`src/rtl/peripheral_control.sv`:
```
// Memory-mapped peripheral block: reloadable timer with interrupt, LED/7-segment
// registers, synchronized switches and a free-running cycle counter.
module peripheral_control #(
    parameter logic [31:0] BASE = 32'h4000_0000,
    parameter int unsigned SW_W = 8
) (
    input  logic            clk,
    input  logic            rst,
    input  logic            peri_cre,
    input  logic            peri_cwe,
    input  logic [31:0]     peri_addr,
    input  logic [31:0]     peri_wdata,
    output logic [31:0]     peri_rdata,
    input  logic [SW_W-1:0] switch,
    output logic [SW_W-1:0] led,
    output logic [11:0]     digi,
    output logic            irq
);

    localparam int unsigned DATA_W = 32;
    localparam int unsigned DIGI_W = 12;
    localparam int unsigned TCON_W = 3;

    localparam logic [DATA_W-1:0] ADDR_TH      = BASE + 32'h00;
    localparam logic [DATA_W-1:0] ADDR_TL      = BASE + 32'h04;
    localparam logic [DATA_W-1:0] ADDR_TCON    = BASE + 32'h08;
    localparam logic [DATA_W-1:0] ADDR_LED     = BASE + 32'h0C;
    localparam logic [DATA_W-1:0] ADDR_SWITCH  = BASE + 32'h10;
    localparam logic [DATA_W-1:0] ADDR_DIGI    = BASE + 32'h14;
    localparam logic [DATA_W-1:0] ADDR_SYSTICK = BASE + 32'h18;

    logic [DATA_W-1:0] th_q, th_d;
    logic [DATA_W-1:0] tl_q, tl_d;
    logic [TCON_W-1:0] tcon_q, tcon_d;
    logic [SW_W-1:0]   led_q, led_d;
    logic [DIGI_W-1:0] digi_q, digi_d;
    logic [DATA_W-1:0] systick_q, systick_d;
    logic [SW_W-1:0]   sw_meta_q, sw_meta_d;
    logic [SW_W-1:0]   sw_sync_q, sw_sync_d;

    logic sel_th, sel_tl, sel_tcon, sel_led, sel_switch, sel_digi, sel_systick;
    logic we_th, we_tl, we_tcon, we_led, we_digi;
    logic tl_max, irq_set;

    // Full 32-bit address decode; misaligned or unlisted addresses select nothing
    always_comb begin
        sel_th      = (peri_addr == ADDR_TH);
        sel_tl      = (peri_addr == ADDR_TL);
        sel_tcon    = (peri_addr == ADDR_TCON);
        sel_led     = (peri_addr == ADDR_LED);
        sel_switch  = (peri_addr == ADDR_SWITCH);
        sel_digi    = (peri_addr == ADDR_DIGI);
        sel_systick = (peri_addr == ADDR_SYSTICK);
        we_th       = peri_cwe & sel_th;
        we_tl       = peri_cwe & sel_tl;
        we_tcon     = peri_cwe & sel_tcon;
        we_led      = peri_cwe & sel_led;
        we_digi     = peri_cwe & sel_digi;
    end

    // Same-cycle read of pre-edge register state
    always_comb begin
        peri_rdata = '0;
        if (peri_cre) begin
            if (sel_th)           peri_rdata = th_q;
            else if (sel_tl)      peri_rdata = tl_q;
            else if (sel_tcon)    peri_rdata = DATA_W'(tcon_q);
            else if (sel_led)     peri_rdata = DATA_W'(led_q);
            else if (sel_switch)  peri_rdata = DATA_W'(sw_sync_q);
            else if (sel_digi)    peri_rdata = DATA_W'(digi_q);
            else if (sel_systick) peri_rdata = systick_q;
        end
    end

    // Timer and register next state; CPU writes override counting, status set beats a clear
    always_comb begin
        tl_max    = (tl_q == '1);
        irq_set   = tcon_q[0] & tl_max & tcon_q[1];
        th_d      = th_q;
        tl_d      = tl_q;
        tcon_d    = tcon_q;
        led_d     = led_q;
        digi_d    = digi_q;
        systick_d = systick_q + DATA_W'(1);
        sw_meta_d = switch;
        sw_sync_d = sw_meta_q;

        if (tcon_q[0]) begin
            tl_d = tl_max ? th_q : tl_q + DATA_W'(1);
        end
        if (we_th)   th_d   = peri_wdata;
        if (we_tl)   tl_d   = peri_wdata;
        if (we_tcon) tcon_d = peri_wdata[TCON_W-1:0];
        if (we_led)  led_d  = peri_wdata[SW_W-1:0];
        if (we_digi) digi_d = peri_wdata[DIGI_W-1:0];
        tcon_d[2] = tcon_d[2] | irq_set;
    end

    always_ff @(posedge clk or negedge rst) begin
        if (!rst) begin
            th_q      <= '0;
            tl_q      <= '0;
            tcon_q    <= '0;
            led_q     <= '0;
            digi_q    <= '0;
            systick_q <= '0;
            sw_meta_q <= '0;
            sw_sync_q <= '0;
        end else begin
            th_q      <= th_d;
            tl_q      <= tl_d;
            tcon_q    <= tcon_d;
            led_q     <= led_d;
            digi_q    <= digi_d;
            systick_q <= systick_d;
            sw_meta_q <= sw_meta_d;
            sw_sync_q <= sw_sync_d;
        end
    end

    assign led  = led_q;
    assign digi = digi_q;
    assign irq  = tcon_q[2];

endmodule

```
`config.mk`:
```
export PLATFORM = asap7
export DESIGN_NAME = peripheral_control
export DESIGN_NICKNAME = d
export VERILOG_FILES = /design/src/rtl/peripheral_control.sv
export SDC_FILE = /design/constraint.sdc
export NUM_CORES = 1
export LEC_CHECK = 0
export CAP_MARGIN = 20
export CORE_MARGIN = 1.5
export CORE_UTILIZATION = 30
export CORNER = WC
export CTS_BUF_LIST = BUFx8_ASAP7_75t_R
export CTS_CLUSTER_DIAMETER = 50
export CTS_CLUSTER_SIZE = 14
export DETAILED_ROUTE_END_ITERATION = 16
export DONT_BUFFER_PORTS = 1
export HOLD_SLACK_MARGIN = 8.0
export PLACE_DENSITY_LB_ADDON = 0.25
export SYNTH_ARGS = -nofsm -noshare
export SYNTH_HDL_FRONTEND = slang
export SYNTH_SLANG_ARGS = --single-unit
export TNS_END_PERCENT = 30
```
`constraint.sdc`:
```
# times in ps, capacitances in fF
create_clock -name clk -period 900 [get_ports clk]
set_input_delay 180 -clock clk [delete_from_list [all_inputs] [get_ports clk]]
set_output_delay 180 -clock clk [all_outputs]
set_load 5 [all_outputs]
```
After elaboration in Yosys (flattened, before gate mapping)
Index checks and enable logic that the tools add are counted.
{"block": "word_totals", "register_bits": 135, "inputBits": 76, "out_inout_bits": 53}
{"block": "classes", "add_sub_neg": 2, "n_eq_ne": 8, "muxes": 12, "n_bitwise": 8, "n_reduce_logical": 1}
{"op": "$mux W32", "count": 11}
{"op": "$eq A32 B31 Y1 const B", "count": 7}
{"op": "$add A32 B1 Y32 const B", "count": 2}
{"op": "$eq A32 B32 Y1 const B", "count": 1}
{"op": "$and A1 B1 Y1", "count": 7}
{"op": "$mux W3", "count": 1}
{"op": "$reduce_bool A2 Y1", "count": 1}
{"op": "$or A1 B1 Y1", "count": 1}

Logic depth before layout (Yosys ltp)
Gate-level depths: netlist of run 1.
{"block": "depth", "depth_word": 9, "mapped_depth": 10, "depth_no_buf": 6}

Least setup slack after synthesis of run 1
Ideal clock, no wire load.
{"block": "synth_path", "path_kind": "input to output", "startpoint": "input port peri_addr[31]", "endpoint": "output port peri_rdata[28]", "t_arrival_ps": 672.5, "required_ps": 720.0, "slack_ps": 47.5, "stages": 9, "path_buffers": 3, "path_cell_list": "OR4x1 -> OR5x1 -> OR5x1 -> BUFx3 -> OR2x2 -> BUFx3 -> BUFx2 -> OA222x2 -> NOR2x1"}
{"block": "synth_via", "elab_chain_cells": 9}
{"element": "from (decl)", "line": "11", "source": "input logic [31:0] peri_addr,"}
{"element": "$eq A32 B31 Y1", "line": "53", "source": "sel_systick = (peri_addr == ADDR_SYSTICK);"}
{"element": "$mux W32", "line": "71", "source": "else if (sel_systick) peri_rdata = systick_q;"}
{"element": "$mux W32", "line": "70", "source": "else if (sel_digi) peri_rdata = DATA_W'(digi_q);"}
{"element": "$mux W32", "line": "69", "source": "else if (sel_switch) peri_rdata = DATA_W'(sw_sync_q);"}
{"element": "$mux W32", "line": "68", "source": "else if (sel_led) peri_rdata = DATA_W'(led_q);"}
{"element": "$mux W32", "line": "67", "source": "else if (sel_tcon) peri_rdata = DATA_W'(tcon_q);"}
{"element": "$mux W32", "line": "66", "source": "else if (sel_tl) peri_rdata = tl_q;"}
{"element": "$mux W32 *", "line": "65", "source": "if (sel_th) peri_rdata = th_q;"}
{"element": "$mux W32 *", "line": "64", "source": "if (peri_cre) begin"}
{"element": "to (decl)", "line": "13", "source": "output logic [31:0] peri_rdata,"}
Mark *: on every way between the ends. The rest lies on a longest branch, timed or not.

Final worst setup path of run 1
{"block": "layout_path", "startpoint": "input port peri_addr[31]", "endpoint": "output port peri_rdata[7]"}
Same word-level chain as after synthesis.

==> flow_summary.json, run 1 <==
{
  "outcome": "completed",
  "crit_path_start_kind": "input port",
  "drive_gt1_share_pct": 25.1,
  "cp_cell_sequence": "OR4x1, OR5x1, OR5x1, BUFx2, NOR2x1, AO221x1, OA211x2",
  "place.detailed.hpwl_um": 2310,
  "syn_area_per_cell_sq_um": 0.145,
  "route.vias.total": 8485,
  "whs_path_depth": 0,
  "slew_viol_final": 0,
  "worst_path_max_delay_cell": "OR5x1",
  "crit_path_max_fanout": 13,
  "post-layout-total-power_mw": 0.236,
  "dr.pass1.iters": 4,
  "fin_nets": 996,
  "drc": 0,
  "m4_length_um": 332,
  "cts-root-buf": "BUFx8",
  "m3_wirelength_um": 1490,
  "ys_async_sr_fraction_pct": 100,
  "synthDistinctLibCells": 32,
  "cts_resized": 0,
  "r2r_slack_ps": 215,
  "post_route_antenna_net_violation_count": 0,
  "mostFrequentLayoutCells": "DFFASRHQNx1 (135), TIEHIx1 (135), INVx1 (83)",
  "timing.final.crit_share_pct": 94.9,
  "critical-path-top-cell-by-count": "OR5x1",
  "drt_wl_total_um": 3190,
  "detail_route.wirelength.m2_um": 1260,
  "synth_top_area_share_pct": 43.4,
  "grt_start_max_net_pins": 136,
  "setup_bufs_post_cts": 0,
  "synth-warning-count": 1,
  "peakVddDrop_mv": 0.753,
  "synth.largest_area_cell": "DFFASRHQNx1",
  "holdCritPathClass": "input port to flop",
  "syn-cell-area_sq_um": 118,
  "number_of_drc_violations_after_detailed_routing_iteration_0": 211,
  "std_cell_rows": 73,
  "synth-main-ff-cell": "DFFASRHQNx1",
  "critical_path.n_buffers_inverters": 1,
  "ys_top_cells_by_area": "DFFASRHQNx1 (43%), OA21x2 (5.5%), NAND2x1 (5.0%)",
  "min-delay-start": "switch[0]",
  "initial_cell_density_of_the_core_pct": 30.2,
  "cts_buffers": 17,
  "reg2reg_to": "tl_q[22]",
  "worstMarginPinSlew_ps": 246,
  "min_period_ps": 854,
  "critical-path-top-delay-family": "simple AND/OR/NAND/NOR gates",
  "arrival_ps": 674,
  "power-per-cell-area_nw_per_um2": 1810,
  "worst_setup_path_end_kind": "output port",
  "via_count_of_the_first_global_routing_pass": 7360,
  "worst_r2r_path_depth": 6,
  "critical-path-max-stage-delay_ps": 89,
  "synth-seq-area-share_pct": 43.4,
  "floorplan.die.height_um": 22.8,
  "globalplace.congestion": 0.549,
  "hold-worst-slack_ps": 56.9,
  "clock-sinks": 135,
  "min_delay_worst_endpoint": "sw_meta_q[0]",
  "setup_viol": 0,
  "crit_required_ps": 720,
  "grt_setup_unrepaired": "no",
  "setup_total_negative_slack_ps": 0,
  "die_area_sq_um": 521,
  "core_region_area_sq_um": 391,
  "timing_hold_violations_final": 0,
  "wl_per_cell_um": 2.96,
  "globalRoute.totalOverflow": 0,
  "port-buffer-count": 0,
  "fp.dieW_um": 22.8,
  "postCtsHoldBufs": 0,
  "grt.total_usage_pct": 7.22,
  "ctsHtreeMaxLevel": 4,
  "cts_tree": "built",
  "grt_pass1_wl_um": 4640,
  "clock_latency_ps": 94,
  "synth_cells": 816,
  "fmax_mhz": 1170,
  "critical_path_class": "input port to output port",
  "synth_seq_cells": 135,
  "pin_count": 129,
  "worstReg2RegStart": "tl_q[0]",
  "max-cap-violations": 0,
  "antenna_cells_inserted": 0,
  "deepest_clock_path_buffer_count": 2,
  "mean_number_of_vias_per_cell": 7.86,
  "synthToLayoutAreaGrowth_pct": 10.2,
  "max_slew_margin_pct": 23.0,
  "clkSlewWorstSetupHoldPaths_ps": 27,
  "worst_clock_skew_ps": 6.90,
  "p_leak_nw": 1450
}
sequential cells by signal (all words and copies together), names as in the netlist:
| register | flops |
|---|---|
| sw_sync_q | 8 |
| digi | 12 |
| tl_q | 32 |
| th_q | 32 |
| led | 8 |
| tcon_q | 3 |
| systick_q | 32 |
| sw_meta_q | 8 |
worst max-delay path by stage:
stage | slack, ps | from | endpoint | cells past startpoint
2_1_floorplan | 47 | peri_addr[31] | peri_rdata[28] | 9
3_3_place_gp | 49 | peri_addr[31] | peri_rdata[7] | 7
3_5_place_dp | 44 | peri_addr[31] | peri_rdata[7] | 7
4_1_cts | 44 | peri_addr[31] | peri_rdata[7] | 7
5_1_grt | 28 | peri_addr[31] | peri_rdata[7] | 7
6_report | 46 | peri_addr[31] | peri_rdata[7] | 7
synthesized netlist by cell type, types with 7 or more instances:
cell type and n:
OAI22x1 12, OA21x2 64, OR4x1 27, XOR2x2 16, OA222x2 20, AND2x2 18, INVx1 84, OR2x2 12
NOR2x1 41, OA211x2 34, AO21x1 27, AO221x1 17, AO32x1 7, OR5x1 20, OR3x1 49, AND3x1 20
DFFASRHQNx1 135, OAI21x1 24, XNOR2x2 20, BUFx2 60, NAND2x1 68, AO22x1 8
final cells by class:
| class | count | area [sq um] |
|---|---|---|
| fill | 1869 | 261 |
| multi-input combinational | 531 | 58.3 |
| sequential | 135 | 51.2 |
| tie | 135 | 5.90 |
| tap | 146 | 4.26 |
| inverter | 84 | 3.69 |
| clock buffer | 17 | 2.97 |
| clock inverter | 15 | 2.10 |
| timing repair buffer | 16 | 1.60 |
stage by stage:
stage	cells	setup WS [ps]	util, %	instance area (sq um)
detailed placement	1047	44.4	32.0	125
floorplan	950	47.5	-	124
finish	1079	46.2	33.3	130
global route	1079	28.0	33.3	130
global placement	1047	49.4	32.0	125
CTS	1079	43.8	33.3	130
routing by layer:
layer | up-vias | global-route usage, % | part of all wire (%)
M1 | 2989 | - | -
M2 | 4917 | 16.4 | 40
M3 | 495 | 13.7 | 47
M4 | 82 | 3.31 | 10
M5 | 2 | 1.93 | 3.2
M6 | 0 | 0 | 0
M7 | - | 0 | 0
cells by family (layout without fill, tap and decap cells):
kind of cell / count (synthesis) / after routing / share of synthesized area, %
DFF: 135 / 135 / 43.4
and+or+nand+nor: 266 / 266 / 20.9
AOI/OAI and AO/OA: 229 / 229 / 23.6
other: 1 / 135 / 0.0371
buffers and inverters: 149 / 132 / 7.19
xor gates and xnor gates: 36 / 36 / 4.89
power breakdown:
| group | switching [mW] | internal, mW | leakage [nW] |
|---|---|---|---|
| Clock | 0.0636 | 0.0579 | 80.6 |
| Combinational | 0.00549 | 0.00134 | 1010 |
| Sequential | 0.000310 | 0.106 | 356 |
Power figures use the tool's default switching activity.
==> run 2, diff against run 1 <==
--- a/config.mk
+++ b/config.mk
@@ -7,7 +7,7 @@
 export LEC_CHECK = 0
 export CAP_MARGIN = 20
 export CORE_MARGIN = 1.5
-export CORE_UTILIZATION = 30
+export CORE_UTILIZATION = 45
 export CORNER = WC
 export CTS_BUF_LIST = BUFx8_ASAP7_75t_R
 export CTS_CLUSTER_DIAMETER = 50
==> constraint.sdc (replaced) <==
# times in ps, capacitances in fF
create_clock -name clk -period 900 [get_ports clk]
set_input_delay 270 -clock clk [delete_from_list [all_inputs] [get_ports clk]]
set_output_delay 270 -clock clk [all_outputs]
set_load 5 [all_outputs]
==> flow_summary.json, run 2 (synthesis results as in run 1) <==
{
  "outcome": "complete, but fails checks",
  "violations": "negative setup slack",
  "floorplan.die.height_um": 19.2,
  "whs_path_depth": 1,
  "dr.pass1.iters": 4,
  "number_of_drc_violations_after_detailed_routing_iteration_0": 301,
  "ctsHtreeMaxLevel": 4,
  "setup_slack_ps": -56.9,
  "post_route_cell_area_sq_um": 132,
  "die_area_sq_um": 368,
  "drive_gt1_share_pct": 28.7,
  "largest_registers": "systick_q: 32 flops, th_q: 32 flops, tl_q: 32 flops",
  "antenna_cells_inserted": 0,
  "port-buffer-count": 0,
  "grt_pass1_wl_um": 4370,
  "max_slew_margin_pct": 28.9,
  "place.detailed.hpwl_um": 2140,
  "core_region_area_sq_um": 257,
  "detail_route.wirelength.m2_um": 1040,
  "worstMarginPinSlew_ps": 228,
  "clock_latency_ps": 91,
  "r2r_slack_ps": 233,
  "fmax_mhz": 1050,
  "reg2reg_to": "tl_q[25]",
  "wl_per_cell_um": 2.69,
  "crit_path_max_fanout": 4,
  "worst_setup_path_end_kind": "output port",
  "deepest_clock_path_buffer_count": 2,
  "worst_r2r_path_depth": 6,
  "peakVddDrop_mv": 0.881,
  "cts_buffers": 17,
  "arrival_ps": 687,
  "timing.final.crit_share_pct": 106,
  "holdCritPathClass": "flop to flop",
  "drc": 0,
  "route.vias.total": 8553,
  "mean_number_of_vias_per_cell": 7.98,
  "switching_part_of_the_total_pct": 28.4,
  "power-per-cell-area_nw_per_um2": 1750,
  "pin_count": 129,
  "setup_viol": 32,
  "grt_start_max_net_pins": 136,
  "min_period_ps": 957,
  "p_leak_nw": 1520,
  "timing_hold_violations_final": 0,
  "critical_path_class": "input port to output port",
  "share_seq_of_total_power_pct": 46.1,
  "comb_power_share_pct": 3.7,
  "initial_cell_density_of_the_core_pct": 45.9,
  "m4_length_um": 353,
  "synthToLayoutAreaGrowth_pct": 12.0,
  "mostFrequentLayoutCells": "DFFASRHQNx1 (135), TIEHIx1 (135), INVx1 (85)",
  "post-layout-total-power_mw": 0.231,
  "cts-root-buf": "BUFx8",
  "std_cell_rows": 59,
  "m3_wirelength_um": 1350,
  "clock-sinks": 135,
  "max-cap-violations": 0,
  "worstReg2RegStart": "tl_q[0]",
  "filler_cells_inserted": 1356,
  "worst_clock_skew_ps": 6.86,
  "clkSlewWorstSetupHoldPaths_ps": 26,
  "fp.dieW_um": 19.2,
  "slew_viol_final": 0,
  "globalplace.congestion": 0.561,
  "min_delay_worst_endpoint": "sw_sync_q[3]",
  "grt_setup_unrepaired": "yes",
  "cts_tree": "built",
  "globalRoute.totalOverflow": 0,
  "drt_wl_total_um": 2880,
  "crit_path_start_kind": "input port",
  "post_dp_cell_area_sq_um": 127,
  "min-delay-start": "sw_meta_q[3]",
  "grt.total_usage_pct": 9.42,
  "via_count_of_the_first_global_routing_pass": 7626,
  "internal_power_mw": 0.164,
  "switching_power_of_the_nets_mw": 0.0656,
  "fin_nets": 1017,
  "crit_required_ps": 630,
  "power.share.clock_pct": 50.2,
  "post_route_antenna_net_violation_count": 0
}
[run 2: changes by cell type in the layout (fill, tap and decap cells not counted), sizes merged]
cell,change
CKINVDC,-1
BUF,+21
INV,+1
[run 2: metrics by stage]
step | utilization [%] | setup WS (ps) | hold slack [ps] | setup TNS (ps) | instances
final | 51.4 | -56.9 | 62.2 | -1593 | 1072
after global routing | 51.4 | -70.1 | 67.3 | -1966 | 1072
after CTS | 51.4 | -67.7 | 63.6 | -1919 | 1072
after detailed placement | 49.3 | -84.0 | 68.1 | -2519 | 1036
after global placement | 49.3 | -81.8 | 67.3 | -2444 | 1036
after floorplan | - | -82.2 | 67.2 | -2522 | 950
[run 2: metal layers]
metal / part of all wire (%) / global-route usage, % / vias to the layer above
M1: - / - / 3031
M2: 36 / 21.6 / 4843
M3: 47 / 18.0 / 585
M4: 12 / 3.74 / 92
M5: 4.7 / 3.08 / 2
M6: 0.069 / 0 / 0
M7: 0 / 0 / -
[run 2: timing repair]
action,4_1_cts,5_1_grt
hold buffers,0,0
pin swaps,12,8
setup buffers,3,0
cloned,1,0
endpoints found under the setup margin,32,32
resized for setup,12,0
endpoints found under the hold margin,0,0
[run 2: worst max path at each step]
stage | end | slack, ps | depth (start not counted) | startpoint
after floorplan | peri_rdata[28] | -82 | 9 | peri_addr[18]
after global placement | peri_rdata[7] | -82 | 7 | peri_addr[18]
after detailed placement | peri_rdata[7] | -84 | 7 | peri_addr[18]
after CTS | peri_rdata[0] | -68 | 7 | peri_addr[28]
after global routing | peri_rdata[7] | -70 | 7 | peri_addr[28]
final | peri_rdata[1] | -57 | 7 | peri_addr[31]
[run 2: critical path: stages]
cell	delay, ps
OR4x1	55
OR5x1	78
OR5x1	94
BUFx3	45
BUFx6f	28
OR3x1	42
OA211x2	72
[run 2: layout make-up]
| class | instances | area, sq um | share of cell area, % |
|---|---|---|---|
| tie | 135 | 5.90 | 4.47 |
| clock inverter | 15 | 1.69 | 1.28 |
| multi-input combinational | 531 | 59.6 | 45.1 |
| sequential | 135 | 51.2 | 38.7 |
| clock buffer | 17 | 2.97 | 2.25 |
| tap | 118 | 3.44 | 2.60 |
| inverter | 84 | 3.69 | 2.79 |
| timing repair buffer | 37 | 3.72 | 2.81 |
[run 2: power by group through the flow]
stage	clock (mW)	sequential (mW)	combinational (mW)
after floorplan	0	0.109	0.00864
after global placement	0	0.109	0.00840
after detailed placement	0	0.109	0.00841
after CTS	0.117	0.107	0.00846
after global routing	0.121	0.107	0.00922
final	0.116	0.107	0.00863
